`src/rtl/cpu_step_ctrl.sv`:
```
// cpu_step_ctrl: clock-enable generator for the mips core.
// Turns the board clock, a run switch and a step button into a stream of
// one-clk cpu_ce pulses. In RUN the pulses come at a divided rate chosen
// by div_sel. In STEP there is one pulse per debounced button press. The
// pulse rate is selected with div_sel.
//
// Optional feature: define CPU_STEP_BURST_EN to make each press in STEP
// issue BURST_LEN back-to-back pulses instead of a single pulse.
//
// Ports:
//   clk      - board clock; all logic runs on its rising edge.
//   rst_n    - asynchronous reset, active HIGH (1 = reset), name kept
//              from the board top.
//   run_sw   - asynchronous level; 1 = free-run, 0 = single-step.
//   step_btn - asynchronous raw push-button; 1 = pressed.
//   div_sel  - free-run rate select, used every cycle.
//   cpu_ce   - registered one-clk enable pulse to the CPU.
//   run_led  - 1 while in RUN.
//   ce_count - number of cpu_ce pulses since reset; wraps modulo 2^16.
module cpu_step_ctrl #(
  parameter int DB_CYCLES = 1000000,
  parameter int DIV0      = 1,
  parameter int DIV1      = 100,
  parameter int DIV2      = 1000000,
  parameter int DIV3      = 50000000,
  parameter int BURST_LEN = 8
) (
  input  logic        clk,
  input  logic        rst_n,
  input  logic        run_sw,
  input  logic        step_btn,
  input  logic [1:0]  div_sel,
  output logic        cpu_ce,
  output logic        run_led,
  output logic [15:0] ce_count
);

  localparam int DBW  = $clog2(DB_CYCLES) + 1;
  localparam int DIVW = 27;
  localparam logic [DBW-1:0] DB_LAST = DBW'(DB_CYCLES - 1);

  if (BURST_LEN < 1 || BURST_LEN > 255) begin : g_bad_burst_len
    $error("cpu_step_ctrl: BURST_LEN must be in 1..255");
  end

  typedef enum logic {STEP = 1'b0, RUN = 1'b1} state_t;

  // Terminal divider value (period - 1) for a rate select.
  function automatic logic [DIVW-1:0] period_last(input logic [1:0] sel);
    case (sel)
      2'd0:    period_last = DIVW'(DIV0 - 1);
      2'd1:    period_last = DIVW'(DIV1 - 1);
      2'd2:    period_last = DIVW'(DIV2 - 1);
      default: period_last = DIVW'(DIV3 - 1);
    endcase
  endfunction

  // Bit 0 carries run_sw, bit 1 carries step_btn through both stages.
  logic [1:0]     sync_p0;
  logic [1:0]     sync_p1;
  logic [1:0]     db_lvl;
  logic [DBW-1:0] db_cnt [2];
  logic           step_db_q;
  logic           step_press;

  state_t          state;
  logic [DIVW-1:0] div_cnt;
  logic [DIVW-1:0] div_last;
  logic [1:0]      div_sel_q;
  logic            sel_changed;

`ifdef CPU_STEP_BURST_EN
  localparam logic [7:0] BURST_REM = 8'(BURST_LEN - 1);
  logic [7:0] burst_cnt;
`endif

  // ---- stage p0/p1: two-flop synchronizers ----
  always_ff @(posedge clk or posedge rst_n) begin
    if (rst_n) begin
      sync_p0 <= '0;
      sync_p1 <= '0;
    end else begin
      sync_p0 <= {step_btn, run_sw};
      sync_p1 <= sync_p0;
    end
  end

  // ---- stage p2: debounce, counter restarts whenever the sample agrees ----
  always_ff @(posedge clk or posedge rst_n) begin
    if (rst_n) begin
      db_lvl    <= '0;
      db_cnt[0] <= '0;
      db_cnt[1] <= '0;
      step_db_q <= 1'b0;
    end else begin
      step_db_q <= db_lvl[1];
      for (int i = 0; i < 2; i++) begin
        if (sync_p1[i] == db_lvl[i]) begin
          db_cnt[i] <= '0;
        end else if (db_cnt[i] == DB_LAST) begin
          db_lvl[i] <= sync_p1[i];
          db_cnt[i] <= '0;
        end else begin
          db_cnt[i] <= db_cnt[i] + DBW'(1);
        end
      end
    end
  end

  // Rising edge of the debounced button only; release is ignored.
  assign step_press  = db_lvl[1] & ~step_db_q;
  assign div_last    = period_last(div_sel);
  assign sel_changed = (div_sel != div_sel_q);

  // ---- stage p3: mode FSM and registered enable ----
  always_ff @(posedge clk or posedge rst_n) begin
    if (rst_n) begin
      state     <= STEP;
      run_led   <= 1'b0;
      cpu_ce    <= 1'b0;
      div_cnt   <= '0;
      div_sel_q <= '0;
`ifdef CPU_STEP_BURST_EN
      burst_cnt <= '0;
`endif
    end else begin
      div_sel_q <= div_sel;
      case (state)
        STEP: begin
          if (db_lvl[0]) begin
            state   <= RUN;
            run_led <= 1'b1;
            cpu_ce  <= 1'b0;
            div_cnt <= '0;
`ifdef CPU_STEP_BURST_EN
            burst_cnt <= '0;
`endif
          end else begin
`ifdef CPU_STEP_BURST_EN
            // burst_cnt holds the pulses still owed after the current one.
            if (burst_cnt != 8'd0) begin
              cpu_ce    <= 1'b1;
              burst_cnt <= burst_cnt - 8'd1;
            end else if (step_press) begin
              cpu_ce    <= 1'b1;
              burst_cnt <= BURST_REM;
            end else begin
              cpu_ce <= 1'b0;
            end
`else
            cpu_ce <= step_press;
`endif
          end
        end
        RUN: begin
          if (!db_lvl[0]) begin
            state   <= STEP;
            run_led <= 1'b0;
            cpu_ce  <= 1'b0;
            div_cnt <= '0;
          end else if (div_cnt >= div_last) begin
            // A rate change that leaves the divider at or past the new
            // terminal value restarts the period without a pulse.
            cpu_ce  <= (div_cnt == div_last) && !sel_changed;
            div_cnt <= '0;
          end else begin
            cpu_ce  <= 1'b0;
            div_cnt <= div_cnt + DIVW'(1);
          end
        end
      endcase
    end
  end

  // ---- stage p4: pulse counter, trails cpu_ce by one clk ----
  always_ff @(posedge clk or posedge rst_n) begin
    if (rst_n) begin
      ce_count <= '0;
    end else if (cpu_ce) begin
      ce_count <= ce_count + 16'd1;
    end
  end

endmodule
```
`config.mk`:
```
export PLATFORM = asap7
export DESIGN_NAME = cpu_step_ctrl
export DESIGN_NICKNAME = d
export VERILOG_FILES = /design/src/rtl/cpu_step_ctrl.sv
export SDC_FILE = /design/constraint.sdc
export NUM_CORES = 1
export LEC_CHECK = 0
export ABC_CLOCK_PERIOD_IN_PS = 345
export BUFFER_PORTS_ARGS = -buffer_cell BUFx2_ASAP7_75t_R
export CORE_UTILIZATION = 35
export CORNER = BC
export DETAILED_ROUTE_END_ITERATION = 10
export HOLD_SLACK_MARGIN = 10.0
export SLEW_MARGIN = 20
export SYNTH_ARGS = -nofsm -noshare
export SYNTH_HDL_FRONTEND = slang
export SYNTH_SLANG_ARGS = --single-unit
```
`constraint.sdc`:
```
# times in ps, capacitances in fF
create_clock -name clk -period 345 [get_ports clk]
set_input_delay 51.75 -clock clk [delete_from_list [all_inputs] [get_ports clk]]
set_output_delay 51.75 -clock clk [all_outputs]
set_load 1 [all_outputs]
```
==> results of run 1 <==
-- state kept, by name, indices dropped and copies added, names as in the netlist --
name and cells:
cpu_ce 1, step_db_q 1, sync_p1 2, sync_p0 2, state 1, db_cnt 42
div_cnt 26, run_led 1, db_lvl 2, ce_count 16, div_sel_q 2
-- routing by layer --
| metal | vias up | part of all wire | GRT usage |
|---|---|---|---|
| M1 | 1966 | - | - |
| M2 | 2983 | 0.41 | 0.140 |
| M4 | 24 | 0.057 | 0.0123 |
| M7 | - | 0 | 0 |
| M5 | 0 | 0.018 | 0.0161 |
| M3 | 227 | 0.51 | 0.122 |
| M6 | 0 | 0 | 0 |
-- final cells by class --
cell class | count | share of cell area
Timing Repair Buffer | 33 | 0.0294
Sequential cell | 96 | 0.421
Clock buffer | 9 | 0.0106
Inverter | 64 | 0.0326
Clock inverter | 7 | 0.0162
Tie cell | 96 | 0.0486
Tap cell | 108 | 0.0365
Multi-Input combinational cell | 343 | 0.405
-- power groups by stage --
stage          logic, mW  registers (mW)  clock network, mW
6_report          0.0434           0.241              0.248
2_1_floorplan     0.0372           0.249                  0
3_5_place_dp      0.0417           0.249                  0
4_1_cts           0.0431           0.241              0.252
3_3_place_gp      0.0414           0.249                  0
5_1_grt           0.0464           0.242              0.264
-- how the worst max path moves through the flow --
| stage | cells past startpoint | endpoint |
|---|---|---|
| global placement | 9 | div_cnt[25] |
| floorplan | 7 | db_cnt[39] |
| detailed placement | 9 | div_cnt[25] |
| global route | 7 | db_cnt[39] |
| finish | 7 | db_cnt[39] |
| CTS | 7 | db_cnt[39] |
-- worst reg2reg max path, delay by kind of cell, from the launching register on --
kind             cells  stage delay, ps
XOR/XNOR             1              28
flip-flops           1              57
AND/OR/NAND/NOR      6             203
-- through the flow --
| stage | power [mW] | setup slack [ps] | instance area (um2) |
|---|---|---|---|
| floorplan | 0.286 | 62.9 | 79.8 |
| global placement | 0.291 | 46.8 | 83.7 |
| detailed placement | 0.291 | 43.7 | 83.7 |
| CTS | 0.537 | 45.5 | 86.4 |
| global route | 0.552 | 38.0 | 86.4 |
| finish | 0.532 | 43.4 | 86.4 |
-- placed cells by master (no fill, tap or decap), types with 6 or more instances in the layout --
cell type	instances
DFFASRHQNx1	96
NOR2x1	16
INVx1	63
OA21x2	11
NAND2x1	35
AOI21x1	14
AND2x2	19
XNOR2x2	11
OAI21x1	13
OR5x1	9
TIEHIx1	96
AND3x1	42
AND4x1	9
AO32x1	10
OR3x1	43
AND5x1	6
OR2x2	19
OR4x1	23
AO21x1	32
BUFx2	28
BUFx4	9
XOR2x2	9
-- cell families after synthesis --
logic type | Yosys count | synth area share
AOI/OAI and AO/OA | 97 | 0.142
other | 1 | 0.000578
adders and majority gates | 1 | 0.00174
xor gates and xnor gates | 22 | 0.0470
buffers and inverters | 83 | 0.0559
DFF | 96 | 0.481
and+or+nand+nor | 223 | 0.271
==> run metrics, run 1 <==
routed wire length on M4=around 76 um; element type at the critical path end=register; ant diodes=0; M3 Wirelength=roughly 690 um; PostCTS Resize Cnt=0; Hold Path Class=in2async; total gr overflow=0; first-pass GRT wire length=around 2200 um; die area=between 200 and 300 um2; syn avg cell area=between 0.1 and 0.15 um2; Clock Power Share=0.465; final setup fails=0; CTS sink count=96; number of port buffers=23; Mapped Cells=between 500 and 600; cell with the most instances after synthesis=DFFASRHQNx1; Worst path max stage delay=between 50 and 60 ps; crit path max fanout=7; CTS H-tree lvls=3; post-synth top area share=0.481; synth top area cells=DFFASRHQNx1 48%, OR3x1 5.0%, AND3x1 4.9%, NAND2x1 4.0%, AO21x1 3.7%; CP Cell Sequence=OR5x1, OR4x1, OR4x1, OR3x2, OR3x1, XOR2x2, AND2x4; most frequent CP cell=OR4x1; postcts setup bufs=0; Die X=roughly 17 um; Leakage Power=39.2 nW; Core ar.=about 210 um2; starting density of the core=0.354; cell taking the most area after synthesis=DFFASRHQNx1; CTS tree=done; most common flop cell mapped by yosys=DFFASRHQNx1; final setup TNS=0 ps; Netlist cell types=32; FF+latch count, synth=96; Placed Cells=approximately 740; average wire per standard cell=around 1.8 um; Clock Latency Late Sink=a little over 50 ps; Vias/cell=roughly 7; Synth top cells by count=96 x DFFASRHQNx1, 64 x INVx1, 43 x OR3x1; CP arrival=339 ps; layout cell share with drive strength beyond 1=0.199; Tcrit/Tclk final=0.874; Slew @ Worst Pin=roughly 210 ps; Peak VDD IR=between 0.0015 and 0.002 V; status=finished, final reports clean; Slew Viols, Final=0; Antenna Violating Nets Remaining=0; max cap viols=0; vias in the first global route=slightly below 5k; largest net degree at the start of global routing=97; DR vias=5200; r2r worst-path depth=7; Total GRT Usage=0.0593; First DRT Iteration DRCs=~140; clock skew=just under 4 ps; Worst Setup SP=db_cnt[21]; minimum clock period=around 300 ps; DRC=0; Clock Pin Slew Worst Setup and Hold Paths=~23 ps; number of fill cells=1049; Max Clk Rate=between 3000 and 4000 MHz; Worst path slowest cell=DFFASRHQNx1; Routed WL=~1300 um; Yosys warnings=1; gpl congestion=0.536; Buf/Inv on CP=0; Critical Path RT=between 300 and 400 ps; Crit Path Class=reg2reg; Psw=approximately 200 uW; root buffer cell=BUFx4; Reg power frac=0.453; Rel. slew slack=0.356; clk buf depth=2; TritonCTS buffer count=9; Final Hold Slack=17.0 ps; final hold violations=0; Total Nets Final=649; FFs w/ async S/R, synth=1.00; Seq/Total Area, Yosys=0.481; # IOs=24; M2 wire length=roughly 550 um; Layout Cells excl Fill=around 760; RR Startpoint=db_cnt[21]; Comb power frac=0.082; Reg2Reg Setup Slack=between 40 and 50 ps; DP HPWL=about 930 um; Rows=54; P&R area growth vs syn=14.2%; area of the mapped netlist=~76 um2; Post-CTS Hold Buffers=5; RSZ-0062 raised after global routing=false; Multi-input gate area=around 35 um2; Reg area=roughly 36 um2; Pre-antenna DRT Iters=4; Critical Path Source Type=register; pwr dens=slightly above 6000 mW/mm2; Sw Ratio=0.376; Util after Layout=0.405; Die Ht=around 17 um; reg2reg end=db_cnt[39]; Pint=about 330 uW; CP top delay family=simple AND/OR/NAND/NOR gates
Note: power is estimated with default switching activity, not from simulation.
==> run 2: changes to the inputs <==
Settings changed: CORE_ASPECT_RATIO set to 0.6, SETUP_SLACK_MARGIN set to 10.0.
==> run 2 against run 1 <==
Worst hold slack improved by 4.8 ps. Worst setup slack got worse by 5.5 ps. Critical endpoint is now div_cnt[18]. First-iteration DRC count rose by 8.8%. Clock-buffer cell count rose by 3. Largest power group unchanged. Critical path type unchanged. Global-route usage rose by 0.46 points. Via count rose by 2.6%. Non-clock buffer count rose by 4. Clock power rose by 4%. Register-to-register slack got worse by 5 ps.
==> run metrics, run 2 (synthesis results as in run 1) <==
status=finished, final reports clean; DP HPWL=1050 um (+13%); Slew @ Worst Pin=151 ps (-55.6 ps); CP Cell Sequence=NOR2x1, AND5x1, OR3x1, OA211x2, AO32x1, NOR2x1, AO32x1; Clock Latency Late Sink=51 ps (about the same); Hold Crit Depth=3; largest net degree at the start of global routing=43 (-56%); final setup TNS=0 ps (unchanged); max cap viols=0 (unchanged); pwr dens=6350 mW/mm2 (+3.0%); hold worst-path end=sync_p0[1]; gpl congestion=0.555 (+3.5%); minimum clock period=307 ps (+5.48 ps); DRC=0 (unchanged); starting density of the core=0.361 (+0.00701); Leakage Power=39.9 nW (+1.8%); Antenna Violating Nets Remaining=0 (unchanged); Critical Path Source Type=register; final hold violations=0 (unchanged); Slew Viols, Final=0 (unchanged); final setup fails=0 (unchanged); First DRT Iteration DRCs=148 (+8.8%); biggest registers after layout=db_cnt: 42 flops, div_cnt: 26 flops, ce_count: 16 flops; P&R area growth vs syn=13.0%; max reg flops=42 (unchanged); Rows=41 (-24%); M3 Wirelength=605 um (-12%); Clock Pin Slew Worst Setup and Hold Paths=23 ps (about the same); die area=281 um2 (+0.69%); RSZ-0062 raised after global routing=false; Routed WL=1440 um (+7.5%); CTS tree=done; Crit Path Class=reg2reg; reg2reg end=div_cnt[18]; Max Clk Rate=3260 MHz (-1.8%); clock skew=4.44 ps (+0.597 ps); Tcrit/Tclk final=0.890 (+0.0159); Pre-antenna DRT Iters=4 (unchanged); number of port buffers=23 (unchanged); Total Nets Final=653 (+0.62%); element type at the critical path end=register; root buffer cell=BUFx4; postcts setup bufs=0 (unchanged); hold_sp=step_btn; crit path max fanout=11 (+4); total gr overflow=0 (unchanged); Die Ht=13.4 um (-20%); Die X=21.0 um (+26%); Total GRT Usage=0.0639 (+0.00455); Worst path max stage delay=67 ps (+10 ps); Rel. slew slack=0.529 (+0.174); routed wire length on M4=156 um (+110%); RR Startpoint=div_cnt[16]; PostCTS Resize Cnt=0 (unchanged); Post-CTS Hold Buffers=4 (-1); TritonCTS buffer count=9 (unchanged); Reg with most FFs=db_cnt; CP arrival=343 ps (+4 ps); clk buf depth=2 (unchanged); commonest cells after routing, fill and taps aside=96 x DFFASRHQNx1, 96 x TIEHIx1, 63 x INVx1; # IOs=24 (unchanged); Peak VDD IR=0.00282 V (+46%); vias in the first global route=4611 (-5.1%); Worst path slowest cell=DFFASRHQNx1; DR vias=5336 (+2.6%); Vias/cell=7.27 (+5.7%); Reg2Reg Setup Slack=38 ps (-5 ps); Critical Path RT=381 ps (-2 ps); setup ws final=38.0 ps (-5.48 ps); layout cell share with drive strength beyond 1=0.204 (+0.00491); Core ar.=209 um2 (-1.9%); Setup Slack @ Placement=18.7 ps (-25.0 ps); CTS sink count=96 (unchanged); r2r worst-path depth=7 (unchanged); Hold Path Class=in2reg; average wire per standard cell=1.96 um (+11%); M2 wire length=659 um (+19%); first-pass GRT wire length=2330 um (+3.7%); ant diodes=0 (unchanged); CTS H-tree lvls=3 (unchanged)
-- run 2: layer usage --
layer	part of all wire	vias up	track usage
M7	0	-	0
M6	0	0	0
M5	0.011	0	0.0117
M4	0.11	15	0.0253
M3	0.42	316	0.105
M2	0.46	3031	0.175
M1	-	1974	-
-- run 2: power by group --
group          internal, mW  switching, mW
sequential            0.238        0.00390
combinational        0.0137         0.0304
clock                 0.114          0.143
-- run 2: through the flow --
| step | hold slack (ps) | cells | area, um2 | power (mW) | util |
|---|---|---|---|---|---|
| floorplan | 30.8 | 618 | 79.8 | 0.286 | - |
| global placement | 31.0 | 714 | 83.4 | 0.292 | 0.398 |
| detailed placement | 31.3 | 714 | 83.4 | 0.292 | 0.398 |
| CTS | 20.0 | 734 | 85.5 | 0.547 | 0.408 |
| global route | 18.9 | 734 | 85.5 | 0.564 | 0.408 |
| finish | 21.8 | 734 | 85.5 | 0.543 | 0.408 |
-- run 2: layout make-up --
class                   instances  area, um2
clock buffers                  12       1.50
clock inverters                 4      0.306
fillers                       995        124
inverters                      64       2.81
multi-input cells             343       34.9
flip-flops and latches         96       36.4
well taps                      82       2.39
tie cells                      96       4.20
repair buffers                 37       2.90
-- run 2: how the worst max path moves through the flow --
stage / startpoint / to / slack (ps)
after CTS: div_cnt[16] / div_cnt[18] / 42
after floorplan: db_cnt[21] / db_cnt[39] / 63
after global placement: div_sel[0] / div_cnt[24] / 23
after global routing: div_cnt[16] / div_cnt[18] / 32
after detailed placement: div_sel[0] / div_cnt[18] / 19
final: div_cnt[16] / div_cnt[18] / 38
-- run 2: critical path, delay by kind of cell, from the launching register on --
kind	cells	cell delay, ps
flops	1	67
simple gates	4	106
compound gates	3	115
==> run 3: changes to the inputs <==
Settings changed: ABC_CLOCK_PERIOD_IN_PS 345 to 360.
Clock period 345 ps to 360 ps, I/O delays scaled along.
==> run 3 against run 2 <==
Sequential share of layout area up 0.20 points. Final cell count down 0.41%. Non-clock buffer count down 3. Critical path type unchanged.
==> run metrics, run 3 (synthesis results as in run 1) <==
status=finished, final reports clean; starting density of the core=0.361 (unchanged); final setup fails=0 (unchanged); ant diodes=0 (unchanged); Leakage Power=39.5 nW (-1.1%); P&R area growth vs syn=12.5%; CTS tree=done; root buffer cell=BUFx4; r2r worst-path depth=7 (unchanged); Layout Cells excl Fill=731 (-0.41%); CP Cell Sequence=OR5x1, OR4x1, OR4x1, OR3x2, OR3x1, XOR2x2, AND2x4; Core ar.=209 um2 (unchanged); Worst path slowest cell=DFFASRHQNx1; Slew @ Worst Pin=167 ps (+16.9 ps); minimum clock period=302 ps (-5.22 ps); # IOs=24 (unchanged); number of fill cells=1015 (+2.0%); largest net degree at the start of global routing=64 (+49%); Pre-antenna DRT Iters=3 (-1); die area=281 um2 (unchanged); DR vias=5283 (-0.99%); TritonCTS buffer count=9 (unchanged); Tcrit/Tclk final=0.838 (-0.0516); Routed WL=1420 um (-1.0%); pwr dens=5880 mW/mm2 (-7.5%); average wire per standard cell=1.95 um (-0.64%); Hold Crit Depth=2 (-1); Util after Layout=0.406 (-0.00195); first-pass GRT wire length=2300 um (-1.2%); clk buf depth=2 (unchanged); routed wire length on M4=138 um (-12%); CTS H-tree lvls=3 (unchanged); number of port buffers=23 (unchanged); final hold violations=0 (unchanged); biggest registers after layout=db_cnt: 42 flops, div_cnt: 26 flops, ce_count: 16 flops; Clock Pin Slew Worst Setup and Hold Paths=23 ps (about the same); Max Clk Rate=3310 MHz (+1.7%); DRC=0 (unchanged); Rel. slew slack=0.477 (-0.0528); element type at the critical path end=register; First DRT Iteration DRCs=115 (-22%); Worst path max stage delay=57 ps (-10 ps); postcts setup bufs=0 (unchanged); Vias/cell=7.23 (-0.59%); Hold Path Class=in2reg; Total Nets Final=650 (-0.46%); Clock Latency Late Sink=50 ps (about the same); most frequent CP cell=OR4x1; Rows=41 (unchanged); Die X=21.0 um (unchanged); Critical Path RT=397 ps (+16 ps); final setup TNS=0 ps (unchanged); CTS sink count=96 (unchanged); max reg flops=42 (unchanged); Antenna Violating Nets Remaining=0 (unchanged); max cap viols=0 (unchanged); Crit Path Class=reg2reg; total gr overflow=0 (unchanged); Peak VDD IR=0.00261 V (-7.4%); CP arrival=338 ps (-4 ps); gpl congestion=0.563 (+1.5%); commonest cells after routing, fill and taps aside=96 x DFFASRHQNx1, 96 x TIEHIx1, 63 x INVx1; M3 Wirelength=602 um (-0.50%); PostCTS Resize Cnt=0 (unchanged); crit path max fanout=7 (-4); RSZ-0062 raised after global routing=false; DP HPWL=1020 um (-3.1%); Reg with most FFs=db_cnt; Critical Path Source Type=register; layout cell share with drive strength beyond 1=0.200 (-0.00368); Die Ht=13.4 um (unchanged); Placed Cells=711 (-0.42%); vias in the first global route=4705 (+2.0%); Slew Viols, Final=0 (unchanged); total power=500 uW (-7.9%); clock skew=3.88 ps (-0.557 ps); Total GRT Usage=0.0628 (-0.00106); M2 wire length=666 um (+1.1%)
-- run 3: cell count changes in the layout (fill, tap and decap cells not counted), sizes merged --
cell  change
INV       +2
BUF       -5
-- run 3: worst paths after layout --
check	start	endpoint	slack [ps]
hold reg to reg	sync_p0[0]	sync_p1[0]	29
setup reg to reg	db_cnt[21]	db_cnt[39]	58
max in group asynchronous	rst_n	db_cnt[1]	230
setup / recovery	db_cnt[21]	db_cnt[39]	58
min in group asynchronous	rst_n	db_cnt[38]	26
hold / removal	div_sel[0]	div_sel_q[0]	23
-- run 3: metrics by stage --
stage                     worst slack, ps  hold slack, ps  instance area, um2
after CTS                            60.0            10.1                84.9
after global placement               44.9            31.2                83.1
after floorplan                      77.9            30.8                79.8
after global routing                 52.1            19.6                85.0
final                                58.2            23.3                85.0
after detailed placement             40.2            31.9                83.1
-- run 3: cell type report --
class                           count  area [um2]  share of cell area
Sequential cell                    96        36.4               0.428
Multi-Input combinational cell    343        34.9               0.411
Tie cell                           96        4.20              0.0494
Inverter                           64        2.81              0.0331
Timing Repair Buffer               34        2.70              0.0317
Tap cell                           82        2.39              0.0281
Clock buffer                       10        1.09              0.0129
Clock inverter                      6       0.510             0.00600
-- run 3: report_power, final --
group | total, mW | internal [mW] | leakage (nW) | switching [mW]
Sequential | 0.231 | 0.228 | 9.69 | 0.00379
Clock | 0.227 | 0.0830 | 1.21 | 0.144
Combinational | 0.0419 | 0.0128 | 28.6 | 0.0291
-- run 3: timing repair --
| item | CTS | global route |
|---|---|---|
| setup endpoints to repair | 0 | 0 |
| endpoints found under the hold margin | 2 | 2 |
| hold buffers | 2 | 2 |
-- run 3: per-layer routing --
metal | vias to the layer above | global-route usage | part of all wire
M3 | 279 | 0.105 | 0.42
M7 | - | 0 | 0
M2 | 3024 | 0.170 | 0.47
M6 | 0 | 0 | 0
M1 | 1967 | - | -
M4 | 13 | 0.0252 | 0.097
M5 | 0 | 0.0112 | 0.011
-- run 3: worst max-delay path: cells and delay by family, from the launching register on --
family | cells | cell delay, ps
xor gates and xnor gates | 1 | 28
DFF | 1 | 57
and+or+nand+nor | 6 | 201
